===== config.mk =====
export PLATFORM = asap7
export DESIGN_NAME = dm_sba_axi_master
export DESIGN_NICKNAME = d
export VERILOG_FILES = /design/src/rtl/dm_sba_axi_master.sv
export SDC_FILE = /design/constraint.sdc
export NUM_CORES = 1
export LEC_CHECK = 0
export ABC_CLOCK_PERIOD_IN_PS = 230
export BUFFER_PORTS_ARGS = -buffer_cell BUFx4_ASAP7_75t_R
export CORE_ASPECT_RATIO = 2
export CORE_MARGIN = 1.5
export CORE_UTILIZATION = 43
export CORNER = TC
export DETAILED_ROUTE_END_ITERATION = 8
export GPL_TIMING_DRIVEN = 0
export PLACE_DENSITY = 0.79
export SYNTH_ARGS = -nofsm -noshare
export SYNTH_HDL_FRONTEND = slang
export SYNTH_SLANG_ARGS = --single-unit

===== constraint.sdc =====
# times in ps, capacitances in fF
create_clock -name aclk -period 230 [get_ports aclk]
set_input_delay 11.5 -clock aclk [delete_from_list [all_inputs] [get_ports aclk]]
set_output_delay 11.5 -clock aclk [all_outputs]
set_load 1 [all_outputs]

===== src/rtl/dm_sba_axi_master.sv =====
// Bridges the debug module's SBA req/gnt/r_valid memory port onto single-beat AXI4 master transactions.
// One request is outstanding at a time; completion returns read data or a write acknowledge plus a bus-error flag.
module dm_sba_axi_master #(
    parameter int AXI_ID_WIDTH   = 10,
    parameter int AXI_ADDR_WIDTH = 64,
    parameter int AXI_DATA_WIDTH = 64,
    parameter int AXI_USER_WIDTH = 1,
    parameter int XLEN           = 64
) (
    input  logic                        aclk,
    input  logic                        aresetn,
    input  logic                        req_i,
    input  logic                        we_i,
    input  logic [XLEN-1:0]             addr_i,
    input  logic [XLEN-1:0]             wdata_i,
    input  logic [XLEN/8-1:0]           be_i,
    output logic                        gnt_o,
    output logic                        r_valid_o,
    output logic [XLEN-1:0]             r_rdata_o,
    output logic                        err_o,
    output logic [AXI_ID_WIDTH-1:0]     m_axi_awid,
    output logic [AXI_ADDR_WIDTH-1:0]   m_axi_awaddr,
    output logic [7:0]                  m_axi_awlen,
    output logic [2:0]                  m_axi_awsize,
    output logic [1:0]                  m_axi_awburst,
    output logic [2:0]                  m_axi_awprot,
    output logic [3:0]                  m_axi_awcache,
    output logic                        m_axi_awlock,
    output logic [3:0]                  m_axi_awqos,
    output logic [3:0]                  m_axi_awregion,
    output logic [AXI_USER_WIDTH-1:0]   m_axi_awuser,
    output logic                        m_axi_awvalid,
    input  logic                        m_axi_awready,
    output logic [AXI_DATA_WIDTH-1:0]   m_axi_wdata,
    output logic [AXI_DATA_WIDTH/8-1:0] m_axi_wstrb,
    output logic                        m_axi_wlast,
    output logic [AXI_USER_WIDTH-1:0]   m_axi_wuser,
    output logic                        m_axi_wvalid,
    input  logic                        m_axi_wready,
    input  logic [AXI_ID_WIDTH-1:0]     m_axi_bid,
    input  logic [1:0]                  m_axi_bresp,
    input  logic [AXI_USER_WIDTH-1:0]   m_axi_buser,
    input  logic                        m_axi_bvalid,
    output logic                        m_axi_bready,
    output logic [AXI_ID_WIDTH-1:0]     m_axi_arid,
    output logic [AXI_ADDR_WIDTH-1:0]   m_axi_araddr,
    output logic [7:0]                  m_axi_arlen,
    output logic [2:0]                  m_axi_arsize,
    output logic [1:0]                  m_axi_arburst,
    output logic [2:0]                  m_axi_arprot,
    output logic [3:0]                  m_axi_arcache,
    output logic                        m_axi_arlock,
    output logic [3:0]                  m_axi_arqos,
    output logic [3:0]                  m_axi_arregion,
    output logic [AXI_USER_WIDTH-1:0]   m_axi_aruser,
    output logic                        m_axi_arvalid,
    input  logic                        m_axi_arready,
    input  logic [AXI_ID_WIDTH-1:0]     m_axi_rid,
    input  logic [AXI_DATA_WIDTH-1:0]   m_axi_rdata,
    input  logic [1:0]                  m_axi_rresp,
    input  logic                        m_axi_rlast,
    input  logic [AXI_USER_WIDTH-1:0]   m_axi_ruser,
    input  logic                        m_axi_rvalid,
    output logic                        m_axi_rready
);

    localparam logic [2:0] AXI_SIZE = (XLEN == 64) ? 3'd3 : 3'd2;

    typedef enum logic [2:0] {IDLE, WR, WR_RESP, RD, RD_RESP, DONE} state_t;

    state_t            state, state_next;
    logic [XLEN-1:0]   addr_q, wdata_q, rdata_q;
    logic [XLEN/8-1:0] be_q;
    logic              aw_done, w_done, err_q;
    logic              grant, aw_hs, w_hs;
    logic              unused_inputs;

    // Grant is held off during reset so nothing is accepted before the FSM is live.
    assign grant = req_i && (state == IDLE) && aresetn;
    assign aw_hs = m_axi_awvalid && m_axi_awready;
    assign w_hs  = m_axi_wvalid && m_axi_wready;

    assign m_axi_awid     = '0;
    assign m_axi_awaddr   = AXI_ADDR_WIDTH'(addr_q);
    assign m_axi_awlen    = 8'd0;
    assign m_axi_awsize   = AXI_SIZE;
    assign m_axi_awburst  = 2'b01;
    assign m_axi_awprot   = 3'b000;
    assign m_axi_awcache  = 4'b0010;
    assign m_axi_awlock   = 1'b0;
    assign m_axi_awqos    = 4'd0;
    assign m_axi_awregion = 4'd0;
    assign m_axi_awuser   = '0;
    assign m_axi_wdata    = wdata_q;
    assign m_axi_wstrb    = be_q;
    assign m_axi_wlast    = 1'b1;
    assign m_axi_wuser    = '0;
    assign m_axi_arid     = '0;
    assign m_axi_araddr   = AXI_ADDR_WIDTH'(addr_q);
    assign m_axi_arlen    = 8'd0;
    assign m_axi_arsize   = AXI_SIZE;
    assign m_axi_arburst  = 2'b01;
    assign m_axi_arprot   = 3'b000;
    assign m_axi_arcache  = 4'b0010;
    assign m_axi_arlock   = 1'b0;
    assign m_axi_arqos    = 4'd0;
    assign m_axi_arregion = 4'd0;
    assign m_axi_aruser   = '0;
    assign r_rdata_o      = rdata_q;

    assign unused_inputs = ^{m_axi_bid, m_axi_bresp[0], m_axi_buser,
                             m_axi_rid, m_axi_rresp[0], m_axi_rlast, m_axi_ruser};

    // Valids decode straight from registered state, so an async reset drops them at once.
    always_comb begin
        state_next    = state;
        gnt_o         = grant;
        m_axi_awvalid = 1'b0;
        m_axi_wvalid  = 1'b0;
        m_axi_bready  = 1'b0;
        m_axi_arvalid = 1'b0;
        m_axi_rready  = 1'b0;
        r_valid_o     = 1'b0;
        err_o         = 1'b0;
        case (state)
            IDLE: begin
                if (grant) state_next = we_i ? WR : RD;
            end
            WR: begin
                m_axi_awvalid = !aw_done;
                m_axi_wvalid  = !w_done;
                if ((aw_done || aw_hs) && (w_done || w_hs)) state_next = WR_RESP;
            end
            WR_RESP: begin
                m_axi_bready = 1'b1;
                if (m_axi_bvalid) state_next = DONE;
            end
            RD: begin
                m_axi_arvalid = 1'b1;
                if (m_axi_arready) state_next = RD_RESP;
            end
            RD_RESP: begin
                m_axi_rready = 1'b1;
                if (m_axi_rvalid) state_next = DONE;
            end
            DONE: begin
                r_valid_o  = 1'b1;
                err_o      = err_q;
                state_next = IDLE;
            end
            default: state_next = IDLE;
        endcase
    end

    always_ff @(posedge aclk or negedge aresetn) begin
        if (!aresetn) begin
            state   <= IDLE;
            addr_q  <= '0;
            wdata_q <= '0;
            be_q    <= '0;
            rdata_q <= '0;
            aw_done <= 1'b0;
            w_done  <= 1'b0;
            err_q   <= 1'b0;
        end else begin
            state <= state_next;
            if (grant) begin
                addr_q  <= addr_i;
                wdata_q <= wdata_i;
                be_q    <= be_i;
                aw_done <= 1'b0;
                w_done  <= 1'b0;
            end
            if (aw_hs) aw_done <= 1'b1;
            if (w_hs) w_done <= 1'b1;
            if (state == WR_RESP && m_axi_bvalid) err_q <= m_axi_bresp[1];
            if (state == RD_RESP && m_axi_rvalid) begin
                rdata_q <= m_axi_rdata;
                err_q   <= m_axi_rresp[1];
            end
        end
    end

endmodule


* Word level (Yosys, flattened, before mapping)
Cells that the tools add are included.
** Operators by class
- Add/subtract/negate cells :: 0
- Multipliers :: 0
- Div/mod/pow operators :: 0
- Order comparisons :: 0
- Equal/unequal tests :: 10
- Shift operators :: 0
- Multiplexer cells :: 19
- Bitwise operators :: 0
- Reduce and logical (&&, ||, !) cells :: 16
** Operators with widths (number)
- $mux 3 :: 5
- $pmux 3 s5 :: 1
- $mux 1 :: 12
- $ne 2x2->1 const B :: 5
- $logic_and 1x1->1 :: 7
- $eq 3x2->1 const B :: 2
- $eq 3x3->1 const B :: 2
- $reduce_bool 2->1 :: 3
- $reduce_and 5->1 :: 1
- $eq 3x1->1 const B :: 1
- $logic_not 3->1 :: 1
- $logic_not 1->1 :: 2
- $logic_or 1x1->1 :: 2
- $mux 2 :: 1
** Word-level totals
- Register bits after elaboration :: 206
- Latch bits :: 0
- RAM bits :: 0
- Memory bits (read-only) :: 0
- Bits of input ports :: 236
- Output and inout port bits :: 354
- Memories :: 0

* Longest topological paths before layout
Gate-level depths: netlist (run 1).
- Word-level depth :: 7
- Gate-level depth with buffers :: 8
- Depth with buffers taken out :: 4

* Worst setup path after synthesis (run 1)
No wires, ideal clock.
- Path type :: register to register
- Start point :: register state[0]
- End point :: register addr_q[20] (netlist: m_axi_araddr[20])
- Setup time :: 18.8 ps
- Data arrival time :: 232.4 ps
- Required time :: 211.2 ps
- Path slack :: -21.2 ps
- Stages on the path, launching flop included :: 8
- Buffers on the path :: 3
- Cells stage by stage :: DFFASRHQNx1 > BUFx6f > AND2x4 > AND3x4 > NAND2x2 > BUFx2 > BUFx3 > AO21x2
** On the way
- Longest elaborated chain between the ends :: 3
** Ends and longest elaborated chain
- start: declaration :: RTL line 71 : state_t state, state_next;
- start signal: assignment :: RTL line 166 : state <= state_next;
- $logic_not 3->1 :: RTL line 79 : assign grant = req_i && (state == IDLE) && aresetn;
- $logic_and 1x1->1 (2 in a row) :: RTL line 79
- end signal: assignment :: RTL line 168 : addr_q <= addr_i;
- end: declaration :: RTL line 72 : logic [XLEN-1:0] addr_q, wdata_q, rdata_q;
No other way between the ends.
A chain may end at the register's enable or synchronous reset.

* Worst setup path in the final report (run 1)
- Start point :: register state[0]
- End point :: register rdata_q[20] (netlist: r_rdata_o[20])
** On the way
- Longest elaborated chain between the ends :: 2
** Ends and longest elaborated chain
- $eq 3x3->1 :: RTL line 177 : if (state == RD_RESP && m_axi_rvalid) begin
- $logic_and 1x1->1 :: RTL line 177
- end signal: assignment :: RTL line 178 : rdata_q <= m_axi_rdata;
- end: declaration :: RTL line 72
No other way between the ends.

==> results of run 1 <==
## repair_timing
item,CTS,global route
hold endpoints to repair,277,85
cloned,10,9
endpoints found under the setup margin,209,213
setup buffers,10,8
pin swaps,3,29
hold buffers,413,11
## worst paths after layout
check	to	slack, ps	cells after the start
max	r_rdata_o[20]	-46	9
min	m_axi_araddr[41]	-1	5
max reg2reg	r_rdata_o[20]	-46	9
min reg2reg	r_rdata_o[45]	68	2
max in group asynchronous	m_axi_wdata[61]	103	6
min in group asynchronous	r_rdata_o[40]	6	5
## placed cells by master (no fill, tap or decap), types with 2 or more instances in the layout
cell type / count
AO32x1: 2
BUFx8: 6
BUFx4f: 8
AND2x4: 2
AO21x1: 164
AND2x2: 66
TIEHIx1: 215
AO21x2: 40
INVx3: 3
BUFx4: 477
BUFx2: 581
BUFx24: 2
AND3x4: 4
BUFx6f: 26
NAND2x1: 4
AND3x1: 141
BUFx12f: 35
BUFx16f: 8
INVx4: 3
NAND2x2: 2
DFFASRHQNx1: 206
BUFx3: 19
TIELOx1: 73
OA21x2: 3
INVx1: 209
AO221x1: 2
## where the power goes
part           switching [uW]  internal [uW]
registers                 165           1720
clock network             357            316
logic                    1370           1960
total                    1900           4000
## worst register-to-register path: cells and delay by family (launching register included)
kind	cells	stage delay (ps)
DFF	1	62
AOI/OAI and AO/OA	1	25
and+or+nand+nor	3	57
buffers and inverters	5	116
## cells by family (layout without fill, tap and decap cells)
family                 Yosys count  after routing  share of synthesized area
other                            2            288                   0.000608
AO/OA/AOI/OAI                  215            215                      0.138
flip-flops                     206            206                      0.542
buffers and inverters          420           1379                      0.182
AND/OR/NAND/NOR                221            221                      0.137
## metrics by stage
step | worst slack [ps] | area [sq um]
CTS | -48.4 | 252
global route | -52.4 | 257
detailed placement | -91.8 | 213
global placement | -221 | 212
finish | -46.3 | 257
floorplan | -13.9 | 157
## layer usage
layer	global-route usage	wire length, um	vias up
M1	-	-	5342
M6	0	0	0
M7	0.000364	0	-
M5	0.0322	247	0
M2	0.292	1730	7908
M3	0.301	2820	1853
M4	0.0755	1100	240
## cell type report
type	count	area share
timing repair buffer	944	0.338
multi-input combinational	436	0.155
tap	190	0.0215
tie	288	0.0490
inverter	212	0.0366
sequential	206	0.304
clock buffer	13	0.0131
buffer	206	0.0813
clock inverter	4	0.00125
## registers in the layout, indices dropped and copies added, names as in the netlist
name / flops
m_axi_wdata: 64
state: 3
err_q: 1
m_axi_wstrb: 8
w_done: 1
r_rdata_o: 64
aw_done: 1
m_axi_araddr: 64
==> flow_summary.ini, run 1 <==
[yosys]
avgSynthCellArea_sq_um = 0.135
synth-warning-count = 1
synthTopCellsByArea = DFFASRHQNx1, AO21x1, BUFx2, AND3x1, INVx1
syn_inst = 1064
netlist_area_sq_um = 144
synth_async_sr_flop_share = 1.00
ys_top_cells_by_count = INVx1, DFFASRHQNx1, BUFx2
ys_ff_latch = 206
synth_top_flop_cell = DFFASRHQNx1
synth_most_common_cell = INVx1
yosysTopAreaCell = DFFASRHQNx1
yosysSeqAreaShare = 0.542
synth.top_cell.area_share = 0.542
ys_types = 26

[grt]
grt_pass1_wl_um = 8240
grt_pass1_vias = 14300
grt_use_total = 0.143
grt_max_degree = 74
grt_overflow_total = 0

[die]
die_w_um = 15.9
coreArea_sq_um = 331
die_area_sq_um = 460
die_height_um = 28.9
start_util = 0.435
rows = 95
ioPinCount = 590

[power_and_ir_drop]
power.density_mw_per_mm2 = 22900
design_power_total_uw = 5900
irDropWorstVdd_mv = 8.96
p_leak_uw = 0.236

[timing]
max_slew_margin = 0.462
fin_tns_setup_ps = -6573
final.min_clock_period_ps = 276
finalHoldViolations = 2
timing.hold.ws_ps = -1.03
setup_slack_ps = -46.3
worst_slew_pin_slew_ps = 172
fin_crit_sh = 1.20
setup_viol = 211
slew_viol_final = 0
fmax_mhz = 3620
rsz0062_at_grt = yes
clock_skew_ps = 5.90

[worst_setup_path]
critPathRequiredTime_ps = 287
critPathKind = reg2reg
critPathMaxStageDelay_ps = 62
start_kind = flip-flop
cp_top_family = buffers and inverters
path_buf_inv = 5
crit_slowest_cell = DFFASRHQNx1
arrival_ps = 334
crit_top_cell = BUFx6f
r2r_start = state[0]
worst_setup_path_end_kind = flip-flop
startpoint = state[0]
cp_max_fo = 10
cp_cell_sequence = BUFx6f, AND2x4, BUFx3, BUFx6f, AND2x4, NAND2x2, BUFx6f, BUFx6f, AO21x1

[final_layout]
area_delta_synth_final_pct = 78.7
regArea_sq_um = 78.1
diodes = 0
final_util = 0.777
drive_gt1_frac = 0.558
multi_input_area_sq_um = 40.0
final_nets = 2541
fillers = 1185
layout.cells.non_filler = 2499

[place]
place.gp.congestion = 0.608
place_inst = 2024
hpwl_um = 3830
port_buffers = 482

[detailed_routing]
viasPerCell = 6.14
ant_nets = 0
vias = 15300
drc = 0
first_pass_iters = 4
wl_per_cell_um = 2.36
drt_iter0_drc = 376
drt-total-wl_um = 5900

[run_status]
violations = hold timing, setup timing
status = complete, but fails checks

[clock_network]
cts.sinks = 206
cts_root_buffer = BUFx8
htreeDepth = 1
cts_max_path_buffers = 3
cts_tree = done
path_clk_slew_ps = 31
clock_latency_ps = 76
cts_made_buffers = 11

[worst_hold_path]
hold_class = in2reg
hp-start = addr_i[41]

[job]
maxCapViolations = 0
Note: power is estimated with default switching activity, not from simulation.
==> inputs of run 2 (changes only) <==
- SKIP_LAST_GASP: not set -> 1
==> flow_summary.ini, run 2 (synthesized netlist as in run 1, its figures left out) <==
[run_status]
status = complete, but fails checks
violations = setup timing

[place]
hpwl_um = 3830
port_buffers = 482
place.gp.congestion = 0.608
place_inst = 2024

[timing]
setup_slack_ps = -48.4
setup_viol = 210
worst_slew_pin_slew_ps = 168
slew_viol_final = 0
fmax_mhz = 3590
final.min_clock_period_ps = 278
max_slew_margin = 0.476
fin_crit_sh = 1.21
clock_skew_ps = 5.56
rsz0062_at_grt = yes
timing.hold.ws_ps = 2.06
finalHoldViolations = 0
fin_tns_setup_ps = -6862

[power_and_ir_drop]
design_power_total_uw = 5890
power.density_mw_per_mm2 = 23000
p_leak_uw = 0.233
irDropWorstVdd_mv = 8.43

[die]
ioPinCount = 590
die_height_um = 28.9
rows = 95
die_area_sq_um = 460
die_w_um = 15.9
start_util = 0.435
coreArea_sq_um = 331

[final_layout]
final_nets = 2540
drive_gt1_frac = 0.558
multi_input_area_sq_um = 40.0
final_cell_mix = BUFx2, BUFx4, TIEHIx1
layout.cells.non_filler = 2498
diodes = 0
fillers = 1201
area_delta_synth_final_pct = 78.0
regArea_sq_um = 78.1
final_common_cell = BUFx2

[worst_setup_path]
critPathKind = reg2reg
critPathRequiredTime_ps = 287
r2r_setup_slack_ps = -48
r2r_end = m_axi_araddr[17]
worst_setup_path_end_kind = flip-flop
arrival_ps = 336
start_kind = flip-flop
r2r_start = state[0]
reg2regPathDepth = 9
cp_max_fo = 11

[worst_hold_path]
hp-start = we_i
hold_class = in2reg
whs_endpoint = state[1]
whs_path_depth = 5

[grt]
grt_pass1_vias = 14400
grt_overflow_total = 0
grt_busiest_layer = M3
grt_pass1_wl_um = 8390
use_m2 = 0.298
grt_max_degree = 74
use_m3 = 0.307
grt_use_total = 0.146
use_m4 = 0.0741

[clock_network]
cts.sinks = 206
path_clk_slew_ps = 20
cts_tree = done
cts_root_buffer = BUFx8
cts_max_path_buffers = 3
cts_made_buffers = 11
htreeDepth = 1
clock_latency_ps = 77

[detailed_routing]
drt_iter0_drc = 356
drc = 0
viasPerCell = 6.22
first_pass_iters = 4
vias = 15500
drt-total-wl_um = 6000
ant_nets = 0
wl_per_cell_um = 2.40

[job]
maxCapViolations = 0
run 2: worst max-delay path by stage:
stage / start / endpoint / slack [ps] / cells after the start
global placement: aresetn / m_axi_araddr[23] / -221 / 7
CTS: state[1] / gnt_o / -48 / 7
finish: state[0] / m_axi_araddr[17] / -48 / 9
detailed placement: aresetn / m_axi_araddr[23] / -92 / 8
floorplan: state[0] / m_axi_araddr[34] / -14 / 8
global route: state[0] / m_axi_araddr[17] / -53 / 9
run 2: layout make-up:
cell class,count,area share
plain buffers,207,0.0802
clock buffers,13,0.0131
clock inverters,4,0.00125
inverters,212,0.0366
multi-input cells,436,0.156
flip-flops and latches,206,0.305
well taps,190,0.0216
tie cells,288,0.0492
repair buffers,942,0.337
run 2: stage by stage:
step / utilization / setup slack, ps / cell area [sq um]
finish: 0.774 / -48.4 / 256
global route: 0.774 / -52.6 / 256
global placement: 0.639 / -221 / 212
floorplan: - / -13.9 / 157
CTS: 0.761 / -48.4 / 252
detailed placement: 0.642 / -91.8 / 213
run 2: critical path: stages (launching register included):
cell	delay, ps
DFFASRHQNx1	60
BUFx6f	21
AND2x4	19
AND3x4	27
BUFx4f	19
BUFx12f	19
BUFx12f	23
BUFx12f	21
AND3x1	25
AO21x2	17
run 2: what timing repair did:
action / in CTS / in global routing
gates cloned: 10 / 3
endpoints found under the hold margin: 277 / 83
hold buffers: 413 / 11
pin swaps: 3 / 3
endpoints found under the setup margin: 209 / 213
setup buffers: 10 / 11
run 2: per-layer routing:
metal / wire, um / vias to the layer above / part of all wire
M7: 0 / - / 0
M6: 0 / 2 / 0
M5: 287 / 6 / 0.048
M4: 1100 / 263 / 0.18
M3: 2880 / 1904 / 0.48
M2: 1740 / 8032 / 0.29
M1: - / 5340 / -
run 2: power breakdown:
group / switching, uW / internal, uW / total [uW] / leakage, uW
Combinational: 1370 / 1950 / 3330 / 0.193
Clock: 358 / 316 / 674 / 0.00554
Sequential: 169 / 1720 / 1890 / 0.0347
